$ cat src/rtl/crc32.sv
// Byte-serial reflected CRC-32 accumulator (IEEE 802.3 / gzip / zlib).
// Absorbs one byte per qualified clock and presents the finalized CRC continuously.
module crc32 #(
    parameter logic [31:0] POLY    = 32'hEDB88320,
    parameter logic [31:0] INIT    = 32'hFFFFFFFF,
    parameter logic [31:0] XOR_OUT = 32'hFFFFFFFF
) (
    input  logic        clk,
    input  logic        rst_n,
    input  logic [7:0]  crc32_in,
    input  logic        crc32_valid_in,
    output logic [31:0] crc32_out
);

    logic [31:0] crc_q;
    logic [31:0] crc_d;

    // LSB-first bitwise update, unrolled over the eight data bits.
    function automatic logic [31:0] crc_next(input logic [31:0] c_in, input logic [7:0] d_in);
        logic [31:0] c;
        logic [7:0]  d;
        logic        fb;
        c = c_in;
        d = d_in;
        for (int unsigned i = 0; i < 8; i++) begin
            fb = c[0] ^ d[0];
            c  = (c >> 1) ^ (fb ? POLY : '0);
            d  = d >> 1;
        end
        return c;
    endfunction

    always_comb begin
        crc_d = crc_next(crc_q, crc32_in);
    end

    always_ff @(posedge clk) begin
        if (!rst_n) begin
            crc_q <= INIT;
        end else if (crc32_valid_in) begin
            crc_q <= crc_d;
        end
    end

    assign crc32_out = crc_q ^ XOR_OUT;

endmodule

$ cat config.mk
export PLATFORM = asap7
export DESIGN_NAME = crc32
export DESIGN_NICKNAME = d
export VERILOG_FILES = /design/src/rtl/crc32.sv
export SDC_FILE = /design/constraint.sdc
export NUM_CORES = 1
export LEC_CHECK = 0
export BUFFER_PORTS_ARGS = -buffer_cell BUFx2_ASAP7_75t_R
export CAP_MARGIN = 20
export CORE_ASPECT_RATIO = 0.5
export CORE_MARGIN = 0.5
export CORE_UTILIZATION = 55
export CORNER = BC
export CTS_BUF_LIST = BUFx4_ASAP7_75t_R BUFx8_ASAP7_75t_R
export DETAILED_ROUTE_END_ITERATION = 16
export GPL_ROUTABILITY_DRIVEN = 0
export PLACE_DENSITY = 0.8
export RECOVER_POWER = 100
export SYNTH_ARGS = -nofsm -noshare
export SYNTH_HDL_FRONTEND = slang
export SYNTH_SLANG_ARGS = --single-unit
export TNS_END_PERCENT = 10
$ cat constraint.sdc
# times in ps, capacitances in fF
create_clock -name clk -period 397 [get_ports clk]
set_clock_uncertainty 15 [all_clocks]
set_input_delay 0 -clock clk [delete_from_list [all_inputs] [get_ports clk]]
set_output_delay 0 -clock clk [all_outputs]
set_load 1 [all_outputs]
==> Word level (Yosys, flattened, before mapping) <==
Cells that the tools add are included.
W data, S select, Z words.
{ "op_classes": {"n_mux": 8, "n_bitwise": 17} }
{ "op_table": {"columns": ["op", "count"], "rows": [
  ["$mux W32", 8],
  ["$xor A31 B32 Y32", 8],
  ["$not A32 Y32", 1],
  ["$xor A1 B1 Y1", 8]
]} }
{ "totals": {"regBits": 32, "out_inout_bits": 32, "elab_cells": 26} }

==> Logic depth before layout (Yosys ltp) <==
Gate-level depths: netlist of run 1.
{ "logic_depth": {"word_depth": 24, "ltp_mapped": 6, "depth_no_buf": 6} }

==> Least setup slack after synthesis of run 1 <==
No wires, ideal clock.
{ "synth_path": {"kind": "register to register", "startpoint": "register crc_q[0]", "endpoint": "register crc_q[20]", "setup_time_ps": 14.9, "t_arrival_ps": 184.3, "slack_ps": 182.8, "path_stages_with_launch": 7, "n_path_buf": 0, "period_less_slack_ps": 214.2, "cell_sequence": "DFFHQNx1 -> XNOR2x1 -> XNOR2x1 -> XOR2x2 -> XNOR2x1 -> OR3x1 -> AND2x4"} }
{ "synth_via": {"elab_chain_cells": 12} }
{ "synth_rtl": {"columns": ["element", "line_no", "rtl"], "rows": [
  ["from (decl)", "15", "logic [31:0] crc_q;"],
  ["from (signal assigned)", "41", "crc_q <= crc_d;"],
  ["$xor A1 B1 Y1 (*)", "26", "fb = c[0] ^ d[0];"],
  ["$mux W32 (*)", "27", "c = (c >> 1) ^ (fb ? POLY : '0);"],
  ["$xor A31 B32 Y32 (*) (6 in series)", "27", null],
  ["$xor A1 B1 Y1", "26", null],
  ["$mux W32", "27", null],
  ["$xor A31 B32 Y32 (*) (2 in series)", "27", null]
]} }
Mark *: on every way between the ends. The rest lies on a longest branch, timed or not.
A chain may end at the register's enable or synchronous reset.

==> Worst setup path in the final report of run 1 <==
{ "layout_path": {"startpoint": "register crc_q[0]", "endpoint": "register crc_q[23]"} }
Same word-level chain as after synthesis.

==> results.rst, run 1 <==
.. list-table::
   :header-rows: 1

   * - Metric
     - Value
   * - Max FFs per register
     - 32
   * - CTS tree
     - done
   * - Row count
     - 19
   * - Util after Layout
     - 64.9%
   * - Data arrival time of the critical path
     - 242 ps
   * - Post-layout min period
     - 219 ps
   * - Placeable core region
     - 53.2 um^2
   * - Count of different cell masters after synthesis
     - 20
   * - Total negative setup slack
     - 0 ps
   * - Synthesized instance count
     - 202
   * - Htree depth
     - 2
   * - Critical path required time
     - 420 ps
   * - Number of sinks handled by clock tree synthesis
     - 32
   * - Top reg by flops
     - crc_q
   * - Wire length of the first global-routing pass
     - 806 um
   * - Sort of element at the end of the critical path
     - flip-flop
   * - Worst reg2reg setup slack
     - 178 ps
   * - Number of DRC violations after detailed-routing iteration 0
     - 27
   * - Biggest registers after layout
     - crc_q x32
   * - Detailed-route wire length per cell
     - 1.72 um
   * - Fmax
     - 4560 MHz
   * - Total vias in the final route
     - 1840
   * - Synthesis-to-layout area growth
     - 15.4%
   * - Average cell area after synthesis
     - 0.148 um^2
   * - Crit share post-route
     - 55.3%
   * - Vias/cell
     - 6.48
   * - Critical path start-end classification
     - reg2reg
   * - Total congestion overflow after global routing
     - 0
   * - Area of the die
     - 71.0 um^2
   * - Synthesized flop and latch total
     - 32
   * - Top library cells by usage in the layout, fill and taps aside
     - 46 x XNOR2x2_ASAP7_75t_R, 45 x BUFx2_ASAP7_75t_R, 32 x DFFHQNx1_ASAP7_75t_R
   * - Number of buffers created by CTS
     - 5
   * - Area of all sequential standard cells
     - 9.33 um^2
   * - Most common flop cell mapped by yosys
     - DFFHQNx1_ASAP7_75t_R
   * - Commonest non-fill, non-tap cell in the layout
     - XNOR2x2_ASAP7_75t_R
   * - RSZ-0062 raised after global routing
     - no
   * - Post-CTS resize count
     - 0
   * - Largest fanout of any net on the critical path
     - 5
   * - Global-route usage over all layers
     - 9.25%
   * - Count of filler cells inserted in the layout
     - 260
   * - Starting Density
     - 56.2%
   * - Reg clk slew, reported paths
     - 15 ps
   * - Final number of setup-violating endpoints
     - 0
   * - Buffer count from post-CTS setup fixing
     - 0
   * - Routed wire length
     - 489 um
   * - Number of hold-slack violations in the final timing report
     - 0
   * - Number of warning messages in the yosys log
     - 1
   * - Design Area, Final
     - 34.5 um^2
   * - Post-Syn Nets
     - 213
   * - Worst Setup Start Kind
     - flip-flop
   * - Die width
     - 11.4 um
   * - Ys async rst share
     - 0%
   * - Max-slew violation count
     - 0
   * - Hold WC Path Type
     - in2reg
   * - 1st-pass router iterations
     - 2
   * - Area used by multi-input combinational logic
     - 19.4 um^2
   * - Clock latency reported for the late side of the worst-skew pair
     - 41 ps
   * - Outcome
     - finished clean
   * - Number of ports placed on the die boundary
     - 43
   * - Count of port buffers added during placement
     - 42
   * - Largest net degree at the start of global routing
     - 35
   * - Proportion of synthesized chip area in sequential cells
     - 31.2%
   * - Dpl cell area
     - 33.4 um^2
   * - Clock buffer depth
     - 2
   * - Nets
     - 256
   * - DRC viols
     - 0
   * - Leakage power
     - 24.9 nW
   * - Post-DP HPWL
     - 361 um
   * - Via count of the first global-routing pass
     - 1712
   * - Count of maximum capacitance violations
     - 0
   * - Power per standard cell area
     - 31900 nW/um^2
   * - Antenna Nets Post-Route
     - 0
   * - Root cell of the clock tree
     - BUFx4_ASAP7_75t_R
   * - Die Ht
     - 6.21 um
   * - N_diodes
     - 0
   * - Total Power
     - 1.10 mW
   * - Peak supply drop
     - 0.0101 V
   * - Worst slew margin relative to its limit
     - 58.7%
   * - Post-synthesis cell area
     - 29.9 um^2
   * - Actual slew at the worst max-slew pin
     - 132 ps
   * - Fraction of layout cells with a size suffix above 1
     - 58.1%
critical path, stage by stage (launching register included):
cell and delay, ps:
DFFHQNx1_ASAP7_75t_R 45, XNOR2x1_ASAP7_75t_R 30, XNOR2x1_ASAP7_75t_R 29, XOR2x2_ASAP7_75t_R 35, XOR2x1_ASAP7_75t_R 23, OR3x1_ASAP7_75t_R 23, AND2x4_ASAP7_75t_R 15
logic make-up (layout without fill, tap and decap cells):
| logic type | after synthesis | in the layout | synth area share, % |
|---|---|---|---|
| compound gates | 38 | 38 | 13.5 |
| xor+xnor | 72 | 72 | 39.3 |
| buf+inv | 20 | 64 | 3.85 |
| flops | 32 | 32 | 31.2 |
| simple gates | 40 | 40 | 12.2 |
per-stage QoR:
| stage | std cells | hold WS [ps] | setup slack [ps] |
|---|---|---|---|
| 2_1_floorplan | 202 | 4.88 | 183 |
| 3_3_place_gp | 273 | 29.7 | 180 |
| 3_5_place_dp | 273 | 30.2 | 176 |
| 4_1_cts | 284 | 1.30 | 178 |
| 5_1_grt | 284 | 1.94 | 172 |
| 6_report | 284 | 2.00 | 178 |
path summary, 6_finish.rpt:
check	start	to	depth (start not counted)
worst min-delay path	crc32_in[1]	crc_q[25]	5
worst max register to register	crc_q[0]	crc_q[23]	6
worst min register to register	crc_q[30]	crc_q[30]	2
worst max-delay path	crc_q[0]	crc_q[23]	6
cell type report:
type                    count  share of cell area [%]
clock buffers               8                    2.58
repair buffers             45                    9.51
flip-flops and latches     32                    27.0
well taps                  38                    3.21
multi-input cells         150                    56.3
inverters                  11                    1.39
power breakdown:
part | internal (mW) | switching (mW) | leakage, nW
logic | 0.493 | 0.267 | 19.9
registers | 0.201 | 0.0450 | 4.34
clock network | 0.0532 | 0.0412 | 0.685
Yosys cell counts, types with 8 or more instances:
master	instances	area share, %
XNOR2x2_ASAP7_75t_R	46	25
DFFHQNx1_ASAP7_75t_R	32	31
AO21x1_ASAP7_75t_R	14	4.1
XOR2x2_ASAP7_75t_R	13	7.0
XNOR2x1_ASAP7_75t_R	11	6.4
INVx1_ASAP7_75t_R	10	1.5
OA211x2_ASAP7_75t_R	10	3.9
AND2x2_ASAP7_75t_R	9	2.6
BUFx2_ASAP7_75t_R	9	2.2
OR2x2_ASAP7_75t_R	9	2.6
NAND2x1_ASAP7_75t_R	8	2.3
OAI21x1_ASAP7_75t_R	8	3.1
timing repair:
action | in CTS | in global routing
hold endpoints to repair | 11 | 0
hold buffers | 3 | 0
endpoints found under the setup margin | 0 | 0
routing by layer:
layer	vias to the layer above	track usage (%)	wire length, um
M1	709	-	-
M3	111	17.1	218
M7	-	0	0
M4	36	2.84	44
M6	0	0	0
M5	0	3.48	20
M2	984	21.9	206
No activity file was read; power rests on OpenSTA's default activity.
==> run 2, diff against run 1 <==
ABC_AREA = 1   (was unset)
PLACE_DENSITY = 0.79   (was 0.8)
clock period = 220 ps   (was 397 ps; I/O delays follow)
==> run 2 against run 1 <==
Worst setup slack worse by 170 ps. Sequential power up 64%. Cell count increased by 19%. First-iteration DRC count down 48%. Die area grew 8.6%. Critical path type unchanged. Critical endpoint is now crc_q[17]. Largest cell class unchanged.
==> results.rst, run 2 <==
.. list-table::
   :header-rows: 1

   * - Metric
     - Value
   * - Net switching component of the power
     - 674 uW
   * - Global-route usage over all layers
     - 10.5%
   * - 1st-pass router iterations
     - 3
   * - Largest net degree at the start of global routing
     - 35
   * - Post-layout min period
     - 211 ps
   * - Area of the die
     - 77.1 um^2
   * - Outcome
     - finished clean
   * - Routed wire length
     - 613 um
   * - Leakage power
     - 26.1 nW
   * - Die Ht
     - 6.47 um
   * - Critical path required time
     - 239 ps
   * - Detailed-route wire length per cell
     - 1.82 um
   * - Count of filler cells inserted in the layout
     - 315
   * - Number of sinks handled by clock tree synthesis
     - 32
   * - Fmax
     - 4750 MHz
   * - RSZ-0062 raised after global routing
     - no
   * - Worst slew margin relative to its limit
     - 77.1%
   * - Biggest registers after layout
     - crc_q x32
   * - Average cell area after synthesis
     - 0.143 um^2
   * - DRC viols
     - 0
   * - Most used cell, CP
     - XOR2x2_ASAP7_75t_R
   * - Die width
     - 11.9 um
   * - Internal portion of total power
     - 1.18 mW
   * - Nets
     - 307
   * - Number of ports placed on the die boundary
     - 43
   * - Design Area, Final
     - 39.3 um^2
   * - Vias/cell
     - 6.62
   * - Commonest non-fill, non-tap cell in the layout
     - BUFx2_ASAP7_75t_R
   * - Via count of the first global-routing pass
     - 2065
   * - Post-synthesis cell area
     - 32.8 um^2
   * - Worst slack at placement
     - 9.74 ps
   * - N_diodes
     - 0
   * - Post-synth top cells
     - 50 x XOR2x2_ASAP7_75t_R, 33 x OAI21x1_ASAP7_75t_R, 32 x DFFHQNx1_ASAP7_75t_R
   * - Max FFs per register
     - 32
   * - Count of different cell masters after synthesis
     - 20
   * - Ys async rst share
     - 0%
   * - Post-DP HPWL
     - 474 um
   * - Crit share post-route
     - 95.8%
   * - Largest fanout of any net on the critical path
     - 7
   * - Max-slew violation count
     - 0
   * - Actual slew at the worst max-slew pin
     - 73.4 ps
   * - Top reg by flops
     - crc_q
   * - Library cell occupying the most area in the post-synthesis netlist
     - DFFHQNx1_ASAP7_75t_R
   * - Top library cells by usage in the layout, fill and taps aside
     - 62 x BUFx2_ASAP7_75t_R, 50 x XOR2x2_ASAP7_75t_R, 33 x OAI21x1_ASAP7_75t_R
   * - Count leader, synth
     - XOR2x2_ASAP7_75t_R
   * - Total congestion overflow after global routing
     - 0
   * - Post-Syn Nets
     - 241
   * - Dpl cell area
     - 38.0 um^2
   * - Worst-case setup margin in the final layout
     - 9.31 ps
   * - Wire length of the first global-routing pass
     - 978 um
   * - Data arrival time of the critical path
     - 230 ps
   * - Clock network fraction of design power
     - 9.4%
   * - Total negative setup slack
     - 0 ps
   * - Root cell of the clock tree
     - BUFx4_ASAP7_75t_R
   * - Cell types with the largest area share after synthesis
     - DFFHQNx1_ASAP7_75t_R 28%, XOR2x2_ASAP7_75t_R 24%, OAI21x1_ASAP7_75t_R 12%
   * - Count of port buffers added during placement
     - 42
   * - Proportion of synthesized chip area in sequential cells
     - 28.4%
   * - Row count
     - 20
   * - Sort of element at the end of the critical path
     - flip-flop
   * - Hold WC Path Type
     - in2reg
   * - Reg clk slew, reported paths
     - 16 ps
   * - Series of cell instances along the critical path
     - XOR2x2 -> BUFx2 -> XOR2x2 -> XOR2x1 -> XNOR2x1 -> AO21x1
   * - Antenna Nets Post-Route
     - 0
   * - Combinational Power Share
     - 68.7%
   * - Count of maximum capacitance violations
     - 0
   * - Clock latency reported for the late side of the worst-skew pair
     - 42 ps
   * - Synthesis-to-layout area growth
     - 19.7%
   * - Number of DRC violations after detailed-routing iteration 0
     - 14
   * - Number of hold-slack violations in the final timing report
     - 0
   * - Number of buffers created by CTS
     - 5
   * - Area fraction of the dominant cell type after synthesis
     - 28.4%
   * - Final number of setup-violating endpoints
     - 0
   * - Starting Density
     - 56.0%
   * - Placeable core region
     - 58.6 um^2
   * - Post-CTS resize count
     - 0
   * - Synthesized instance count
     - 230
   * - Critical path start-end classification
     - reg2reg
   * - Critical path's largest stage delay
     - 41 ps
   * - Fraction of layout cells with a size suffix above 1
     - 52.2%
   * - Cell type of the slowest stage on the worst timing path
     - DFFHQNx1_ASAP7_75t_R
   * - Critical path buffers and inverters
     - 1
   * - Power per standard cell area
     - 47000 nW/um^2
   * - Cell type group with the largest total delay on the critical path
     - XOR/XNOR gates
   * - Buffer count from post-CTS setup fixing
     - 0
   * - Peak supply drop
     - 0.0198 V
   * - Most common flop cell mapped by yosys
     - DFFHQNx1_ASAP7_75t_R
   * - CTS tree
     - done
   * - Sw Share
     - 36.5%
   * - Proportion of power drawn by flip-flops and latches
     - 21.9%
   * - Worst Setup Start Kind
     - flip-flop
   * - Total vias in the final route
     - 2230
   * - Clock buffer depth
     - 2
   * - Synthesized flop and latch total
     - 32
   * - Number of warning messages in the yosys log
     - 1
   * - Htree depth
     - 2
   * - Util after Layout
     - 67.1%
## run 2: cell count changes after synthesis, sizes merged, moves of 2 or more
cell | before | now
XNOR2 | 57 | 17
OR2 | 10 | 0
BUF | 9 | 11
AND3 | 6 | 0
AND2 | 11 | 1
OR3 | 4 | 1
NAND3 | 0 | 2
AO21 | 14 | 29
OA211 | 10 | 0
NOR2 | 1 | 16
OA21 | 0 | 8
OAI21 | 8 | 33
XOR2 | 15 | 54
## run 2: what timing repair did
action	CTS	global route
setup endpoints to repair	0	0
endpoints found under the hold margin	22	0
hold buffers	9	0
## run 2: stage by stage
stage | std cells | power (mW) | hold slack (ps)
2_1_floorplan | 230 | 1.48 | 13.0
3_3_place_gp | 320 | 1.68 | 27.0
3_5_place_dp | 320 | 1.69 | 27.2
4_1_cts | 337 | 1.86 | 0.733
5_1_grt | 337 | 1.90 | 2.84
6_report | 337 | 1.85 | 1.13
## run 2: power by group through the flow
stage	combinational [mW]	sequential, mW	clock (mW)
CTS	1.28	0.406	0.175
detailed placement	1.27	0.414	0
global placement	1.27	0.413	0
finish	1.27	0.404	0.174
global route	1.31	0.410	0.181
floorplan	1.06	0.418	0
## run 2: cell families after synthesis
kind of cell	synth area share, %
buf+inv	4.13
xor+xnor	34.9
flops	28.4
compound gates	23.7
simple gates	8.83
## run 2: layout make-up
| class | count | area, um^2 | share of cell area [%] |
|---|---|---|---|
| sequential | 32 | 9.33 | 23.7 |
| clock buffer | 8 | 0.889 | 2.26 |
| multi-input combinational | 176 | 22.2 | 56.4 |
| inverter | 11 | 0.481 | 1.22 |
| tap | 40 | 1.17 | 2.97 |
| timing repair buffer | 70 | 5.29 | 13.5 |
## run 2: worst reg2reg max path, stage delays in order, from the launching register on
cell and delay [ps]:
DFFHQNx1_ASAP7_75t_R 41, XOR2x2_ASAP7_75t_R 31, BUFx2_ASAP7_75t_R 26, XOR2x2_ASAP7_75t_R 37, XOR2x1_ASAP7_75t_R 21, XNOR2x1_ASAP7_75t_R 18, AO21x1_ASAP7_75t_R 14
## run 2: metal layers
layer / wire length, um / share of wire (%) / track usage [%] / vias up
M4: 56 / 9.1 / 2.97 / 34
M3: 272 / 44 / 18.8 / 121
M6: 0 / 0 / 0 / 0
M7: 0 / 0 / 0 / -
M2: 262 / 43 / 26.5 / 1204
M5: 22 / 3.6 / 3.55 / 0
M1: - / - / - / 871
## run 2: final timing paths
check                   start   endpoint  slack, ps  cells after the start
setup reg to reg     crc_q[0]  crc_q[17]          9                      6
setup / recovery     crc_q[0]  crc_q[17]          9                      6
hold / removal    crc32_in[5]  crc_q[19]          1                      7
hold reg to reg      crc_q[2]   crc_q[2]         37                      2
==> run 3, diff against run 2 <==
CTS_CLUSTER_DIAMETER = 20   (was unset)
REMOVE_ABC_BUFFERS = 1   (was unset)
SETUP_SLACK_MARGIN = 10.0   (was unset)
==> run 3 against run 2 <==
Fmax increased by 1.8%. Power is 1.2% lower. Hold slack gained 3.1 ps. Global-route usage fell by 0.16 points. Largest power group unchanged. Design area increased by 0.41%. Critical endpoint is now crc_q[5]. Largest cell class unchanged.
==> results.rst, run 3 (same netlist as run 2, synthesis figures left out) <==
.. list-table::
   :header-rows: 1

   * - Metric
     - Value
   * - Area used by multi-input combinational logic
     - 22.1 um^2
   * - 1st-pass router iterations
     - 3
   * - Post-layout min period
     - 207 ps
   * - Post-DP HPWL
     - 469 um
   * - Leakage power
     - 26.1 nW
   * - Area of all sequential standard cells
     - 9.33 um^2
   * - Actual slew at the worst max-slew pin
     - 72.0 ps
   * - N_diodes
     - 0
   * - Total congestion overflow after global routing
     - 0
   * - Wire length of the first global-routing pass
     - 978 um
   * - Critical path start-end classification
     - reg2reg
   * - Fmax
     - 4830 MHz
   * - Die Ht
     - 6.47 um
   * - Root cell of the clock tree
     - BUFx4_ASAP7_75t_R
   * - Count of filler cells inserted in the layout
     - 275
   * - Fraction of layout cells with a size suffix above 1
     - 52.3%
   * - Htree depth
     - 2
   * - Count of maximum capacitance violations
     - 0
   * - Total negative setup slack
     - 0 ps
   * - Clock latency reported for the late side of the worst-skew pair
     - 41 ps
   * - Antenna Nets Post-Route
     - 0
   * - Critical path required time
     - 237 ps
   * - Placeable core region
     - 58.6 um^2
   * - Number of sinks handled by clock tree synthesis
     - 32
   * - Critical path buffers and inverters
     - 1
   * - Sort of element at the end of the critical path
     - flip-flop
   * - DRC viols
     - 0
   * - Top library cells by usage in the layout, fill and taps aside
     - 64 x BUFx2_ASAP7_75t_R, 50 x XOR2x2_ASAP7_75t_R, 33 x OAI21x1_ASAP7_75t_R
   * - Dpl cell area
     - 38.1 um^2
   * - Vias/cell
     - 6.59
   * - Die width
     - 11.9 um
   * - Number of ports placed on the die boundary
     - 43
   * - Cell type of the slowest stage on the worst timing path
     - DFFHQNx1_ASAP7_75t_R
   * - Peak supply drop
     - 0.0215 V
   * - RSZ-0062 raised after global routing
     - no
   * - Count of port buffers added during placement
     - 42
   * - Data arrival time of the critical path
     - 224 ps
   * - Power per standard cell area
     - 46300 nW/um^2
   * - Outcome
     - finished clean
   * - Top reg by flops
     - crc_q
   * - Design Area, Final
     - 39.5 um^2
   * - Final number of setup-violating endpoints
     - 0
   * - Clock buffer depth
     - 2
   * - Total vias in the final route
     - 2242
   * - Cell type group with the largest total delay on the critical path
     - XOR/XNOR gates
   * - Detailed-route wire length per cell
     - 1.80 um
   * - Reg clk slew, reported paths
     - 17 ps
   * - Worst-case setup margin in the final layout
     - 13.0 ps
   * - Hold WC Path Type
     - in2reg
   * - Commonest non-fill, non-tap cell in the layout
     - BUFx2_ASAP7_75t_R
   * - Number of DRC violations after detailed-routing iteration 0
     - 24
   * - Max-slew violation count
     - 0
   * - Worst Setup Start Kind
     - flip-flop
   * - CTS tree
     - done
   * - Crit share post-route
     - 94.1%
   * - Most used cell, CP
     - XOR2x2_ASAP7_75t_R
   * - Max FFs per register
     - 32
   * - Nets
     - 310
   * - Number of hold-slack violations in the final timing report
     - 0
   * - Area of the die
     - 77.1 um^2
   * - Worst slack at placement
     - 10.2 ps
   * - Largest fanout of any net on the critical path
     - 5
   * - Total Power
     - 1.83 mW
   * - Via count of the first global-routing pass
     - 2115
   * - Row count
     - 20
   * - Global-route usage over all layers
     - 10.3%
   * - Synthesis-to-layout area growth
     - 20.2%
   * - Routed wire length
     - 611 um
   * - Largest net degree at the start of global routing
     - 23
   * - Number of buffers created by CTS
     - 5
   * - Worst slew margin relative to its limit
     - 77.5%
   * - Starting Density
     - 56.0%
   * - Final worst hold slack
     - 4.24 ps
   * - Biggest registers after layout
     - crc_q x32
   * - Critical path's largest stage delay
     - 41 ps
   * - Series of cell instances along the critical path
     - XOR2x2 -> XOR2x2 -> BUFx2 -> XNOR2x2 -> AO21x1 -> OAI21x1
==> run 3: cell count changes in the layout (fill, tap and decap cells not counted), sizes merged <==
cell  before  now
BUF       78   79
INV       11   13
==> run 3: layout make-up <==
| type | instances | area share (%) |
|---|---|---|
| Inverter | 11 | 1.22 |
| Sequential cell | 32 | 23.6 |
| Timing Repair Buffer | 73 | 14.2 |
| Tap cell | 40 | 2.95 |
| Multi-Input combinational cell | 176 | 56.0 |
| Clock buffer | 6 | 1.74 |
| Clock inverter | 2 | 0.295 |
==> run 3: worst paths after layout <==
| check | start | end | slack, ps | depth (start not counted) |
|---|---|---|---|---|
| min reg2reg | crc_q[18] | crc_q[18] | 38 | 2 |
| max | crc_q[1] | crc_q[5] | 13 | 6 |
| max reg2reg | crc_q[1] | crc_q[5] | 13 | 6 |
| min | crc32_valid_in | crc_q[12] | 4 | 5 |
==> run 3: through the flow <==
stage | util, % | std cells
final | 67.4 | 340
after floorplan | - | 219
after global placement | 65.0 | 321
after global routing | 67.4 | 340
after detailed placement | 65.0 | 321
after CTS | 67.7 | 339
==> run 3: power breakdown <==
group	internal, mW	leakage, nW	total, mW	switching (mW)
sequential	0.338	4.40	0.402	0.0643
combinational	0.743	21.1	1.27	0.526
clock	0.0776	0.598	0.157	0.0789
total	1.16	26.1	1.83	0.670
==> run 3: worst reg2reg max path: cells and delay by family (launching register included) <==
family	cells	stage delay, ps
XOR/XNOR	3	92
flip-flops	1	41
AO/OA/AOI/OAI	2	27
buffers and inverters	1	23
==> run 3: timing repair <==
action                     CTS  global route
hold endpoints to repair    27             0
resized for setup            0             1
setup buffers                0             1
setup endpoints to repair    0             2
hold buffers                10             0
==> run 3: layer usage <==
layer / GRT usage [%] / wire length (um) / vias to the layer above
M2: 25.3 / 259 / 1213
M7: 0 / 0 / -
M6: 0 / 0 / 0
M5: 2.76 / 18 / 0
M3: 19.3 / 279 / 119
M1: - / - / 877
M4: 3.39 / 54 / 33
